===== config.mk =====
export PLATFORM = asap7
export DESIGN_NAME = cla_chunk_sequencer
export DESIGN_NICKNAME = d
export VERILOG_FILES = /design/src/rtl/cla_pkg.sv /design/src/rtl/cla4_slice.sv /design/src/rtl/cla_chunk_sequencer.sv
export SDC_FILE = /design/constraint.sdc
export NUM_CORES = 1
export LEC_CHECK = 0
export BUFFER_PORTS_ARGS = -buffer_cell BUFx2_ASAP7_75t_R
export CAP_MARGIN = 20
export CORE_MARGIN = 0.5
export CORE_UTILIZATION = 58
export CORNER = BC
export CTS_BUF_LIST = BUFx8_ASAP7_75t_R
export DETAILED_ROUTE_END_ITERATION = 10
export HOLD_SLACK_MARGIN = 8.0
export PLACE_DENSITY_LB_ADDON = 0.08
export SYNTH_ARGS = -nofsm -noshare
export SYNTH_HDL_FRONTEND = slang
export SYNTH_HIERARCHICAL = 1
export SYNTH_MINIMUM_KEEP_SIZE = 0
export SYNTH_SLANG_ARGS = --single-unit

===== constraint.sdc =====
# times in ps, capacitances in fF
create_clock -name clk -period 340 [get_ports clk]
set_input_delay 68 -clock clk [delete_from_list [all_inputs] [get_ports clk]]
set_output_delay 68 -clock clk [all_outputs]
set_load 1 [all_outputs]

===== src/rtl/cla_pkg.sv =====
// cla_pkg
// Shared types and constants for the chunked carry-lookahead adder.
//   claState_e      : sequencer states (IDLE, RUN, DONE), 2-bit encoding
//   CLA_CHUNK       : bits handled by one lookahead slice per cycle
//   claChunkCount() : number of slice passes needed for a given operand width
package cla_pkg;

    typedef enum logic [1:0] {
        IDLE = 2'd0,
        RUN  = 2'd1,
        DONE = 2'd2
    } claState_e;

    localparam int CLA_CHUNK = 4;

    function automatic int claChunkCount(input int width);
        return width / CLA_CHUNK;
    endfunction

endpackage


===== src/rtl/cla4_slice.sv =====
// cla4_slice
// Purely combinational 4-bit carry-lookahead block.
// Ports:
//   p[4:1]  in   propagate terms (a ^ b) per bit
//   g[4:1]  in   generate terms (a & b) per bit
//   c0      in   carry into bit 1
//   c[4:1]  out  carry out of each bit position (c[4] is the chunk carry-out)
//   ps      out  group propagate for building a larger lookahead tree
//   gs      out  group generate for building a larger lookahead tree
// The chunk sum is formed by the user as p ^ {c[3:1], c0}.
module cla4_slice (
    input  logic [4:1] p,
    input  logic [4:1] g,
    input  logic       c0,
    output logic [4:1] c,
    output logic       ps,
    output logic       gs
);

    // Fully flattened lookahead equations: every carry depends only on
    // p, g and c0, so there is no ripple path through the slice.
    always_comb begin
        c[1] = g[1] | (p[1] & c0);
        c[2] = g[2] | (p[2] & g[1]) | (p[2] & p[1] & c0);
        c[3] = g[3] | (p[3] & g[2]) | (p[3] & p[2] & g[1])
             | (p[3] & p[2] & p[1] & c0);
        c[4] = g[4] | (p[4] & g[3]) | (p[4] & p[3] & g[2])
             | (p[4] & p[3] & p[2] & g[1])
             | (p[4] & p[3] & p[2] & p[1] & c0);
        ps   = &p;
        gs   = g[4] | (p[4] & g[3]) | (p[4] & p[3] & g[2])
             | (p[4] & p[3] & p[2] & g[1]);
    end

endmodule


===== src/rtl/cla_chunk_sequencer.sv =====
// cla_chunk_sequencer
// Multi-cycle WIDTH-bit adder that reuses a single 4-bit lookahead slice,
// one chunk per cycle starting at the LSB, carrying c4 between chunks.
// Ports:
//   clk        in   sole clock, rising edge
//   rst        in   synchronous active-high reset (aborts any operation)
//   in_valid   in   operands a/b/cin valid
//   in_ready   out  high only in IDLE
//   a, b       in   WIDTH-bit operands
//   cin        in   carry into chunk 0
//   sub        in   (only with CLA_SEQ_SUB_EN) compute a-b instead of a+b
//   out_valid  out  high in DONE
//   out_ready  in   consumer accepts the result
//   sum        out  WIDTH-bit result
//   cout       out  carry out of the top chunk (for subtract: 1 = no borrow)
//   busy       out  high in RUN or DONE
// Optional feature macro: CLA_SEQ_SUB_EN adds the `sub` port.
module cla_chunk_sequencer
    import cla_pkg::*;
#(
    parameter int WIDTH = 32
) (
    input  logic             clk,
    input  logic             rst,
    input  logic             in_valid,
    output logic             in_ready,
    input  logic [WIDTH-1:0] a,
    input  logic [WIDTH-1:0] b,
    input  logic             cin,
`ifdef CLA_SEQ_SUB_EN
    input  logic             sub,
`endif
    output logic             out_valid,
    input  logic             out_ready,
    output logic [WIDTH-1:0] sum,
    output logic             cout,
    output logic             busy
);

    localparam int N     = claChunkCount(WIDTH);
    localparam int IDX_W = (N > 1) ? $clog2(N) : 1;
    localparam logic [IDX_W-1:0] LAST_IDX = IDX_W'(N - 1);

    if ((WIDTH % CLA_CHUNK) != 0 || WIDTH < CLA_CHUNK) begin : gWidthCheck
        $error("cla_chunk_sequencer: WIDTH must be a positive multiple of 4");
    end

    claState_e        state_q, state_d;
    logic [WIDTH-1:0] a_q, a_d;
    logic [WIDTH-1:0] b_q, b_d;
    logic [WIDTH-1:0] sum_q, sum_d;
    logic [IDX_W-1:0] idx_q, idx_d;
    logic             carry_q, carry_d;
    logic             cout_q, cout_d;

    logic [CLA_CHUNK-1:0] aChunk;
    logic [CLA_CHUNK-1:0] bChunk;
    logic [4:1]           sliceP;
    logic [4:1]           sliceG;
    logic [4:1]           sliceC;
    logic [CLA_CHUNK-1:0] sliceSum;
    logic                 unusedPs;
    logic                 unusedGs;

    // Select the chunk addressed by the index and form propagate/generate.
    always_comb begin
        aChunk   = a_q[idx_q*CLA_CHUNK +: CLA_CHUNK];
        bChunk   = b_q[idx_q*CLA_CHUNK +: CLA_CHUNK];
        sliceP   = aChunk ^ bChunk;
        sliceG   = aChunk & bChunk;
        sliceSum = sliceP ^ {sliceC[3:1], carry_q};
    end

    cla4_slice uSlice (
        .p  (sliceP),
        .g  (sliceG),
        .c0 (carry_q),
        .c  (sliceC),
        .ps (unusedPs),
        .gs (unusedGs)
    );

    // Next-state and handshake outputs. Subtraction is folded into the
    // operand latch (b inverted, carry forced to 1) so RUN is add-only.
    always_comb begin
        state_d   = state_q;
        a_d       = a_q;
        b_d       = b_q;
        sum_d     = sum_q;
        idx_d     = idx_q;
        carry_d   = carry_q;
        cout_d    = cout_q;
        in_ready  = 1'b0;
        out_valid = 1'b0;
        busy      = 1'b0;

        case (state_q)
            IDLE: begin
                in_ready = 1'b1;
                if (in_valid) begin
                    a_d     = a;
                    b_d     = b;
                    carry_d = cin;
`ifdef CLA_SEQ_SUB_EN
                    if (sub) begin
                        b_d     = ~b;
                        carry_d = 1'b1;
                    end
`endif
                    idx_d   = '0;
                    state_d = RUN;
                end
            end
            RUN: begin
                busy = 1'b1;
                sum_d[idx_q*CLA_CHUNK +: CLA_CHUNK] = sliceSum;
                carry_d = sliceC[4];
                idx_d   = idx_q + 1'b1;
                if (idx_q == LAST_IDX) begin
                    cout_d  = sliceC[4];
                    state_d = DONE;
                end
            end
            DONE: begin
                busy      = 1'b1;
                out_valid = 1'b1;
                if (out_ready) begin
                    state_d = IDLE;
                end
            end
            default: begin
                state_d = IDLE;
            end
        endcase
    end

    always_ff @(posedge clk) begin
        if (rst) begin
            state_q <= IDLE;
            a_q     <= '0;
            b_q     <= '0;
            sum_q   <= '0;
            idx_q   <= '0;
            carry_q <= 1'b0;
            cout_q  <= 1'b0;
        end else begin
            state_q <= state_d;
            a_q     <= a_d;
            b_q     <= b_d;
            sum_q   <= sum_d;
            idx_q   <= idx_d;
            carry_q <= carry_d;
            cout_q  <= cout_d;
        end
    end

    assign sum  = sum_q;
    assign cout = cout_q;

endmodule

===== asap7_excerpts/config.mk =====
# From asap7/config.mk (excerpt)
# The design's config.mk overrides what is set with ?=.
export DONT_USE_CELLS          = *x1p*_ASAP7* *xp*_ASAP7*
export DONT_USE_CELLS          += SDF* ICG*
export MIN_ROUTING_LAYER       ?= M2
export MIN_CLK_ROUTING_LAYER   ?= M4
export MAX_ROUTING_LAYER       ?= M7

===== asap7_excerpts/tech.lef =====
# From asap7/lef/asap7_tech_1x_201209.lef (excerpt)
LAYER M2
  TYPE ROUTING ;
  DIRECTION HORIZONTAL ;
  WIDTH 0.018 ;
  PITCH 0.045 0.036 ;
END M2
LAYER M3
  TYPE ROUTING ;
  DIRECTION VERTICAL ;
  PITCH 0.036 ;
  WIDTH 0.018 ;
END M3
LAYER M4
  TYPE ROUTING ;
  DIRECTION HORIZONTAL ;
  PITCH 0.048 ;
  WIDTH 0.024 ;
END M4
LAYER M5
  TYPE ROUTING ;
  DIRECTION VERTICAL ;
  PITCH 0.048 ;
  WIDTH 0.024 ;
END M5
LAYER M6
  TYPE ROUTING ;
  DIRECTION HORIZONTAL ;
  PITCH 0.064 ;
  WIDTH 0.032 ;
END M6
LAYER M7
  TYPE ROUTING ;
  DIRECTION VERTICAL ;
  PITCH 0.064 ;
  WIDTH 0.032 ;
  TYPE ROUTING ;
  DIRECTION VERTICAL ;
END M7
# From asap7/lef/asap7sc7p5t_28_R_1x_220121a.lef (excerpt)
SITE asap7sc7p5t
  CLASS CORE ;
  SIZE 0.054 BY 0.270 ;
END asap7sc7p5t

===== asap7_excerpts/setRC.tcl =====
# From asap7/setRC.tcl (excerpt)
# kohm/um and fF/um, for estimates until the routed wires are extracted.
set_layer_rc -layer M2 -resistance 4.62311E-02 -capacitance 1.84542E-01
set_layer_rc -layer M3 -resistance 3.63251E-02 -capacitance 1.53955E-01
set_layer_rc -layer M4 -resistance 2.03083E-02 -capacitance 1.89434E-01
set_layer_rc -layer M5 -resistance 1.93005E-02 -capacitance 1.71593E-01
set_layer_rc -layer M6 -resistance 1.18619E-02 -capacitance 1.76146E-01
set_layer_rc -layer M7 -resistance 1.25311E-02 -capacitance 1.47030E-01
set_wire_rc -signal -resistance 3.23151E-02 -capacitance 1.73323E-01
set_wire_rc -clock -resistance 5.13971E-02 -capacitance 1.44549E-01

===== asap7_excerpts/cells.lib =====
/* Excerpt of the cell library that the flow read, with its values unchanged. It holds, for a
   selection of cell families, the type with the most total area after synthesis (run 1). Some cells
   of the worst setup path after synthesis (run 1) are included. Some of that path's arcs have their
   delay table, in full. Further tables are examples, with their first few index points only. Units
   and nominal conditions, the same in each file, are given once. Other cells, attributes and tables
   are omitted. */
/* asap7/lib/NLDM/asap7sc7p5t_INVBUF_RVT_FF_nldm_220122.lib.gz */
library (asap7sc7p5t_INVBUF_RVT_FF_nldm_211120) {
  delay_model : table_lookup;
  capacitive_load_unit (1,ff);
  leakage_power_unit : "1pW";
  time_unit : "1ps";
  voltage_unit : "1V";
  nom_temperature : 0;
  nom_voltage : 0.77;
  operating_conditions (PVT_0P77V_0C) {
    process : 1;
    temperature : 0;
    voltage : 0.77;
  }
  lu_table_template (delay_template_7x7_x1) {
    variable_1 : input_net_transition;
    variable_2 : total_output_net_capacitance;
  }
  cell (BUFx2_ASAP7_75t_R) {
    area : 0.0729;
    pin (Y) {
      direction : output;
      function : "A";
      timing () {
        related_pin : "A";
        timing_sense : positive_unate;
        timing_type : combinational;
        cell_fall (delay_template_7x7_x1) {
          index_1 ("5, 10, 20, 40, 80, 160, 320");
          index_2 ("1.44, 2.88, 5.76, 11.52, 23.04, 46.08, 92.16");
          values ( \
            "13.3951, 15.6055, 19.421, 26.363, 39.8217, 66.6058, 120.096", \
            "15.033, 17.2451, 21.0313, 27.9712, 41.4448, 68.2199, 121.71", \
            "18.1586, 20.3794, 24.1683, 31.066, 44.5322, 71.325, 124.821", \
            "22.9131, 25.2633, 29.1814, 36.1697, 49.6531, 76.4239, 129.922", \
            "29.5341, 32.0679, 36.0939, 43.2757, 56.7233, 83.4518, 136.725", \
            "38.7051, 41.5085, 45.8997, 53.2235, 66.7106, 93.3994, 146.873", \
            "51.8613, 55.0698, 59.9474, 67.7138, 81.4166, 108.192, 161.789" \
          );
        }
      }
    }
    pin (A) {
      direction : input;
      capacitance : 0.577042;
    }
  }
}
/* asap7/lib/NLDM/asap7sc7p5t_OA_RVT_FF_nldm_211120.lib.gz */
library (asap7sc7p5t_OA_RVT_FF_nldm_211120) {
  power_lut_template (power_template_7x7_x1) {
    variable_1 : input_transition_time;
    variable_2 : total_output_net_capacitance;
  }
  cell (OA211x2_ASAP7_75t_R) {
    area : 0.11664;
    leakage_power () {
      value : 109.87;
    }
    pin (Y) {
      direction : output;
      function : "(A1 * B * C) + (A2 * B * C)";
      internal_power () {
        related_pin : "C";
        when : "(!A1 * A2 * B)";
        rise_power (power_template_7x7_x1) {
          index_1 ("5, 10, 20");
          index_2 ("1.44, 2.88");
          values ( \
            "0.241871, 0.248194", \
            "0.239628, 0.245737", \
            "0.236844, 0.242005" \
          );
        }
      }
    }
    pin (A1) {
      direction : input;
      capacitance : 0.541166;
    }
    pin (A2) {
      direction : input;
      capacitance : 0.570419;
    }
    pin (B) {
      direction : input;
      capacitance : 0.437017;
    }
    pin (C) {
      direction : input;
      capacitance : 0.447261;
    }
  }
}
/* asap7/lib/NLDM/asap7sc7p5t_SIMPLE_RVT_FF_nldm_211120.lib.gz */
library (asap7sc7p5t_SIMPLE_RVT_FF_nldm_250407) {
  lu_table_template (delay_template_7x7) {
    variable_1 : input_net_transition;
    variable_2 : total_output_net_capacitance;
  }
  cell (AND3x1_ASAP7_75t_R) {
    area : 0.08748;
    cell_leakage_power : 64.4823;
    leakage_power () {
      value : 64.4823;
    }
    pin (Y) {
      direction : output;
      function : "(A * B * C)";
    }
    pin (A) {
      direction : input;
      capacitance : 0.653322;
    }
    pin (B) {
      direction : input;
      capacitance : 0.612447;
    }
    pin (C) {
      direction : input;
      capacitance : 0.645417;
    }
  }
  cell (NAND2x1_ASAP7_75t_R) {
    area : 0.08748;
    cell_leakage_power : 73.0228;
    leakage_power () {
      value : 73.0228;
    }
    pin (Y) {
      direction : output;
      function : "(!A) + (!B)";
    }
    pin (A) {
      direction : input;
      capacitance : 1.07898;
    }
    pin (B) {
      direction : input;
      capacitance : 1.08055;
    }
  }
  cell (NOR2x1_ASAP7_75t_R) {
    area : 0.08748;
    pin (Y) {
      direction : output;
      function : "(!A * !B)";
      timing () {
        related_pin : "A";
        timing_sense : negative_unate;
        timing_type : combinational;
        cell_rise (delay_template_7x7) {
          index_1 ("5, 10, 20, 40, 80, 160, 320");
          index_2 ("0.72, 1.44, 2.88, 5.76, 11.52, 23.04, 46.08");
          values ( \
            "6.86443, 8.7756, 12.5136, 19.903, 34.6269, 64.0376, 122.84", \
            "8.09743, 10.0696, 13.8263, 21.2394, 35.9857, 65.4102, 124.214", \
            "9.68593, 12.0373, 16.2116, 23.694, 38.4751, 67.9067, 126.715", \
            "11.8207, 14.7139, 19.708, 28.227, 43.2802, 72.8003, 131.671", \
            "14.3046, 18.1744, 24.5239, 34.8944, 52.2046, 82.3969, 141.324", \
            "17.0951, 22.3245, 30.7872, 44.084, 65.2124, 100.05, 160.623", \
            "20.6172, 27.5904, 38.7637, 56.2782, 83.3718, 126.063, 195.986" \
          );
        }
      }
    }
    pin (A) {
      direction : input;
      capacitance : 1.08944;
    }
    pin (B) {
      direction : input;
      capacitance : 1.10419;
    }
  }
  cell (OR3x1_ASAP7_75t_R) {
    area : 0.08748;
    cell_leakage_power : 72.8067;
    leakage_power () {
      value : 72.8067;
    }
    pin (Y) {
      direction : output;
      function : "(A) + (B) + (C)";
    }
    pin (A) {
      direction : input;
      capacitance : 0.653695;
    }
    pin (B) {
      direction : input;
      capacitance : 0.613187;
    }
    pin (C) {
      direction : input;
      capacitance : 0.646268;
    }
  }
}
/* asap7/lib/NLDM/asap7sc7p5t_SEQ_RVT_FF_nldm_220123.lib */
library (asap7sc7p5t_SEQ_RVT_FF_nldm_220123) {
  power_lut_template (passive_power_template_7x1) {
    variable_1 : input_transition_time;
  }
  cell (DFFHQNx1_ASAP7_75t_R) {
    area : 0.2916;
    leakage_power () {
      value : 150.698;
    }
    pin (QN) {
      direction : output;
      function : "IQN";
    }
    pin (CLK) {
      direction : input;
      capacitance : 0.52201;
      internal_power () {
        when : "(!D * !QN)";
        fall_power (passive_power_template_7x1) {
          index_1 ("5, 10, 20");
          values ( \
            "0.729938, 0.724046, 0.718802" \
          );
        }
      }
    }
    pin (D) {
      direction : input;
      capacitance : 0.62135;
    }
    ff (IQN,IQNN) {
      clocked_on : "CLK";
      next_state : "!D";
    }
  }
}

* Cells and area after synthesis (run 1), for the excerpt's cell types
Instances and area:
- DFFHQNx1 | count 103, area 30.035 sq um
- OA211x2 | count 68, area 7.932 sq um
- AND3x1 | count 63, area 5.511 sq um
- NAND2x1 | count 63, area 5.511 sq um
- OR3x1 | count 50, area 4.374 sq um
- BUFx2 | count 38, area 2.770 sq um
- NOR2x1 | count 8, area 0.700 sq um
- types not in the excerpt (24) | count 216, area 17.758 sq um
- all cells | count 609, area 74.591 sq um

* Worst setup path after synthesis (run 1), arc by arc
OpenSTA, ideal clock, no wires.
Start of the path: path kind reg-to-reg, clock arrival at the launching flip-flop 0.0 ps
Arc by arc:
- DFFHQNx1 | arc CLK -> QN, edge in and out rise -> rise, input transition 0.0 ps, fanout 4, load 2.88 fF, arc delay 41.0 ps, arrival at the output 41.0 ps
- INVx1 | arc A -> Y, edge in and out rise -> fall, input transition 25.9 ps, fanout 10, load 5.67 fF, arc delay 22.8 ps, arrival at the output 63.8 ps
- BUFx2 | arc A -> Y, edge in and out fall -> fall, input transition 31.9 ps, fanout 10, load 6.48 fF, arc delay 28.0 ps, arrival at the output 91.8 ps
- AO32x1 | arc A1 -> Y, edge in and out fall -> fall, input transition 19.6 ps, fanout 1, load 0.61 fF, arc delay 21.8 ps, arrival at the output 113.6 ps
- OR4x1 | arc C -> Y, edge in and out fall -> fall, input transition 8.3 ps, fanout 2, load 2.77 fF, arc delay 32.8 ps, arrival at the output 146.4 ps
- XNOR2x1 | arc A -> Y, edge in and out fall -> fall, input transition 20.2 ps, fanout 3, load 2.91 fF, arc delay 22.0 ps, arrival at the output 168.5 ps
- AO21x2 | arc A1 -> Y, edge in and out fall -> fall, input transition 18.4 ps, fanout 3, load 2.28 fF, arc delay 23.0 ps, arrival at the output 191.4 ps
- AO21x2 | arc A2 -> Y, edge in and out fall -> fall, input transition 10.3 ps, fanout 4, load 2.89 fF, arc delay 20.6 ps, arrival at the output 212.1 ps
- AO21x2 | arc A2 -> Y, edge in and out fall -> fall, input transition 11.8 ps, fanout 2, load 1.64 fF, arc delay 19.0 ps, arrival at the output 231.0 ps
- NOR2x1 | arc A -> Y, edge in and out fall -> rise, input transition 8.7 ps, fanout 8, load 4.97 fF, arc delay 18.8 ps, arrival at the output 249.9 ps
- AND3x1 | arc B -> Y, edge in and out rise -> rise, input transition 33.7 ps, fanout 1, load 0.60 fF, arc delay 21.0 ps, arrival at the output 270.9 ps
- OR3x1 | arc B -> Y, edge in and out rise -> rise, input transition 8.9 ps, fanout 1, load 0.62 fF, arc delay 11.3 ps, arrival at the output 282.2 ps
At the end point: data arrival time 282.2 ps, data required time 325.0 ps, path slack 42.7 ps

==> key figures, run 1 <==
Run status
  – Status: completed

Cells and area
  – Antenna diodes: 0
  – Share of layout cells above drive strength 1: 39.5%
  – Final Cell Area: 84.6 µm²
  – Area Growth Syn to Fin: 13.8%
  – Layout Nets: 762
  – Final Instance Count excl. Fillers: 780
  – Fin util: 68.0%

Clock network
  – Clock Sinks: 103
  – Postcts setup bufs: 0
  – H-tree Lvls: 3
  – Root Buffer: BUFx8
  – CTS tree: built
  – Post-CTS resize count: 0
  – Cts bufs inserted: 9
  – Worst skew pair latency: 42 ps
  – CTS Hold Buffers Added: 0
  – Reg clk slew, reported paths: 14 ps
  – Clock tree buffer depth: 2

Setup path
  – Worst R2R Path Depth: 12
  – Worst r2r dst: sum[7]
  – Reg2Reg Setup Slack: 17 ps
  – Worst setup SP type: register
  – Critical Path RT: 374 ps
  – Worst Setup EP: sum[7]
  – Worst Setup SP: idx_q[0]
  – R2r startpoint: idx_q[0]
  – CP endpoint kind: register
  – Worst EP arrival: 357 ps
  – Crit-path max FO: 11
  – Crit path kind: reg -> reg

STA
  – FMAX: 3.10 GHz
  – Unrepaired setup endpoints after global routing: no
  – Hold WS: 43.8 ps
  – Worst slew pin tran: 88.0 ps
  – Final period util: 94.9%
  – Fin. max-slew vios: 0
  – Final Hold Fails: 0
  – Total negative slack: 0 ps
  – Clock Skews: 2.88 ps
  – Final Worst Setup Slack: 17.4 ps
  – Worst slew margin: 72.5%
  – # setup viols final: 0
  – Min cycle time layout: 323 ps

Placement
  – Placed wire-length estimate: 1.08 mm
  – Area after DPL: 82.3 µm²
  – # placed instances: 764
  – Final RePlAce weighted congestion: 0.572
  – Setup WS pre-CTS: 18.3 ps
  – Port Buffers: 104

Detailed routing
  – M3 wire len: 729 µm
  – Wl on M2: 579 µm
  – Final ANT Viol Nets: 0
  – DRT iter0 DRCs: 194
  – DR vias/cell: 7.18
  – Drc violations: 0
  – Wire per inst: 1.87 µm
  – Top Metal Used: M5
  – M4 Routed Length: 107 µm
  – WL final: 1.46 mm
  – DR vias: 5601
  – 1st-pass router iterations: 4

Power and ir drop
  – Pint: 755 µW
  – Peak supply drop: 7.39 mV
  – Reg power frac: 49.1%
  – Sw frac: 28.0%
  – Clk pwr share: 29.0%
  – Sw Pwr: 293 µW
  – Leak: 56.4 nW
  – Total power: 1.05 mW
  – Logic pwr share: 21.9%
  – PwrDens: 12400 nW/µm²

GRT
  – Overall routing resource usage: 11.9%
  – Vias in the first global route: 5183
  – Grt total ovfl: 0
  – Largest net degree at the start of global routing: 47
  – First-pass GRT wire length: 2.33 mm

Die
  – Cell Rows: 41
  – Die Wd: 12.3 µm
  – # IOs: 105
  – Core footprint: 124 µm²
  – Starting Density: 59.8%
  – Die H: 12.3 µm
  – Die area: 152 µm²

Job
  – Max cap viols: 0

Min path
  – HP Class: in -> reg
  – Hold_sp: out_ready

Logic synthesis
  – Post-Syn Area: 74.3 µm²
  – Mapped Nets: 675
  – Synth Area per Inst: 0.123 µm²
  – Yosys warnings: 33
  – Post-synthesis cell count: 606
[worst max-delay path, cell delays in order (launching register included)]
cell and delay, ps:
DFFHQNx1 62, INVx1 17, BUFx3 23, AND2x2 18, AO32x1 24, AOI211x1 15
XNOR2x2 33, INVx2 17, AO21x2 26, AO21x2 19, NOR2x1 22, AND3x1 24
OR3x1 12
[flip-flops by register name, indices dropped and copies added (netlist names)]
register / count
a_q: 32
sum: 32
cout: 1
state_q: 2
carry_q: 1
idx_q: 3
b_q: 32
[worst min-delay path by stage]
stage	endpoint	slack, ps	depth (start not counted)
6_report	state_q[1]	44	3
2_1_floorplan	carry_q	52	2
4_1_cts	state_q[1]	44	3
5_1_grt	b_q[31]	42	2
3_5_place_dp	cout	52	2
3_3_place_gp	cout	52	2
[metal layers]
layer	global-route usage [%]	up-vias
M3	24.0	344
M4	2.38	75
M2	27.9	2943
M1	-	2239
M5	3.84	0
M6	0	0
M7	0	-
[power by group through the flow]
stage          combinational (mW)  sequential, mW  clock, mW
3_5_place_dp                0.228           0.529          0
2_1_floorplan               0.192           0.524          0
3_3_place_gp                0.225           0.529          0
6_report                    0.230           0.515      0.304
5_1_grt                     0.240           0.516      0.320
4_1_cts                     0.229           0.515      0.306
[placed cells by master, fill, tap and decap left out, drive strengths merged]
cell,instances
OR5,1
AO221,1
OR2,2
AO22,2
NOR2,8
OR3,50
AO222,1
AOI211,6
OA21,18
AO32,11
OAI21,1
OR4,2
OA211,68
NAND2,63
AO21,33
AND4,1
AND3,62
DFFHQN,103
INV,84
BUF,130
OAI22,1
XNOR2,5
AOI21,2
AND2,43
[area by class of cell]
type,count,area [µm²]
Fill cell,727,39.8
Multi-Input combinational cell,381,37.4
Sequential cell,103,30.0
Tap cell,82,2.39
Clock inverter,5,0.292
Timing Repair Buffer,119,9.01
Inverter,79,3.53
Clock buffer,11,1.92
Power figures use the tool's default switching activity.
==> run 2, diff against run 1 <==
BUFFER_PORTS_ARGS = -buffer_cell BUFx4_ASAP7_75t_R   (was -buffer_cell BUFx2_ASAP7_75t_R)
==> key figures, run 2 (synthesis results as in run 1) <==
Run status
  – Status: completed

Clock network
  – Reg clk slew, reported paths: 15 ps
  – Postcts setup bufs: 0
  – Worst skew pair latency: 43 ps
  – Root Buffer: BUFx8
  – CTS tree: built
  – CTS Hold Buffers Added: 0
  – Clock tree buffer depth: 2
  – H-tree Lvls: 3
  – Clock Sinks: 103
  – Post-CTS resize count: 0
  – Cts bufs inserted: 9

Min path
  – Hold_sp: out_ready
  – Hold Path End: state_q[1]
  – Hold depth: 3
  – HP Class: in -> reg

STA
  – # setup viols final: 0
  – Fin. max-slew vios: 0
  – Total negative slack: 0 ps
  – Worst slew pin tran: 78.0 ps
  – Worst slew margin: 75.6%
  – Final Hold Fails: 0
  – Clock Skews: 3.16 ps
  – Final Worst Setup Slack: 23.1 ps
  – Unrepaired setup endpoints after global routing: no
  – Min cycle time layout: 317 ps
  – FMAX: 3.16 GHz
  – Final period util: 93.2%

Detailed routing
  – DR vias/cell: 7.15
  – M3 wire len: 729 µm
  – Wire per inst: 1.88 µm
  – 1st-pass router iterations: 4
  – DR vias: 5567
  – Wl on M2: 561 µm
  – Final ANT Viol Nets: 0
  – WL final: 1.46 mm
  – M4 Routed Length: 114 µm
  – DRT iter0 DRCs: 104
  – Drc violations: 0

Setup path
  – Crit path kind: reg -> reg
  – R2r startpoint: idx_q[1]
  – Worst R2R Path Depth: 12
  – Critical Path RT: 379 ps
  – Worst path max stage delay: 57 ps
  – Worst setup SP type: register
  – Worst r2r dst: sum[27]
  – CP Buf/Inv Count: 2
  – Delay-heaviest family, CP: compound AO/OA/AOI/OAI gates
  – Reg2Reg Setup Slack: 23 ps
  – Crit-path cells: BUFx3 -> AND2x2 -> AO21x1 -> AO32x1 -> AOI211x1 -> XNOR2x2 -> INVx2 -> AO21x2 -> AO21x2 -> NOR2x1 -> AND3x1 -> OR3x1
  – Slowest cell on crit path: DFFHQNx1
  – Crit path top cell by count: AO21x2
  – Worst EP arrival: 356 ps
  – Crit-path max FO: 9
  – CP endpoint kind: register

Cells and area
  – Fillers: 679
  – Area Growth Syn to Fin: 18.1%
  – Final Cell Area: 87.8 µm²
  – FF+latch area: 30.0 µm²
  – Footprint of the multi-input gates: 37.4 µm²
  – Layout Nets: 761
  – Antenna diodes: 0
  – Commonest non-fill, non-tap cell in the layout: BUFx4
  – Highest-count cells in the layout ignoring fill and taps: 104 x BUFx4, 103 x DFFHQNx1, 76 x INVx1
  – Share of layout cells above drive strength 1: 39.7%

Die
  – Cell Rows: 41
  – Die Wd: 12.3 µm
  – Die area: 152 µm²
  – Starting Density: 59.8%
  – # IOs: 105
  – Core footprint: 124 µm²
  – Die H: 12.3 µm

GRT
  – Overall routing resource usage: 11.8%
  – First-pass GRT wire length: 2.32 mm
  – Vias in the first global route: 5181
  – Grt total ovfl: 0
  – Largest net degree at the start of global routing: 35

Power and ir drop
  – Peak supply drop: 6.86 mV
  – Leak: 60.3 nW
  – PwrDens: 12300 nW/µm²

Placement
  – Setup WS pre-CTS: 23.5 ps
  – Placed wire-length estimate: 1.09 mm
  – Final RePlAce weighted congestion: 0.577
  – Area after DPL: 85.4 µm²
  – Port Buffers: 104

Job
  – Max cap viols: 0
-- run 2: cell type report --
type | count | area share [%]
multi-input combinational | 381 | 42.6
sequential | 103 | 34.2
clock inverter | 4 | 0.382
inverter | 79 | 4.02
clock buffer | 12 | 2.39
timing repair buffer | 118 | 13.7
tap | 82 | 2.72
-- run 2: worst max-delay path by stage --
stage	from	endpoint	cells past startpoint
floorplan	idx_q[2]	sum[11]	11
global placement	idx_q[1]	sum[7]	12
detailed placement	idx_q[1]	sum[3]	12
CTS	idx_q[1]	sum[3]	12
global route	idx_q[1]	sum[23]	12
finish	idx_q[1]	sum[27]	12
-- run 2: where the power goes --
part           internal (mW)  switching (mW)  leakage (nW)
combinational          0.124           0.118          41.5
sequential             0.493          0.0216          16.7
clock                  0.167           0.161          2.07
total                  0.783           0.301          60.3
-- run 2: tightest hold or removal path, stage by stage --
cell and delay, ps:
BUFx4 14, OR3x1 12, AOI21x1 7
-- run 2: metal layers --
| metal | vias up | GRT usage, % | share of wire, % |
|---|---|---|---|
| M6 | 0 | 0 | 0 |
| M1 | 2238 | - | - |
| M7 | - | 0 | 0 |
| M4 | 73 | 2.52 | 7.8 |
| M2 | 2909 | 27.1 | 38 |
| M5 | 0 | 4.39 | 4.0 |
| M3 | 347 | 24.0 | 50 |
-- run 2: metrics by stage --
stage | cells | power [mW] | hold WS [ps] | util (%)
floorplan | 606 | 0.716 | 52.3 | -
global placement | 763 | 0.767 | 51.5 | 68.6
detailed placement | 763 | 0.769 | 51.7 | 68.6
CTS | 779 | 1.08 | 47.8 | 70.6
global route | 779 | 1.11 | 47.1 | 70.6
finish | 779 | 1.08 | 47.9 | 70.6
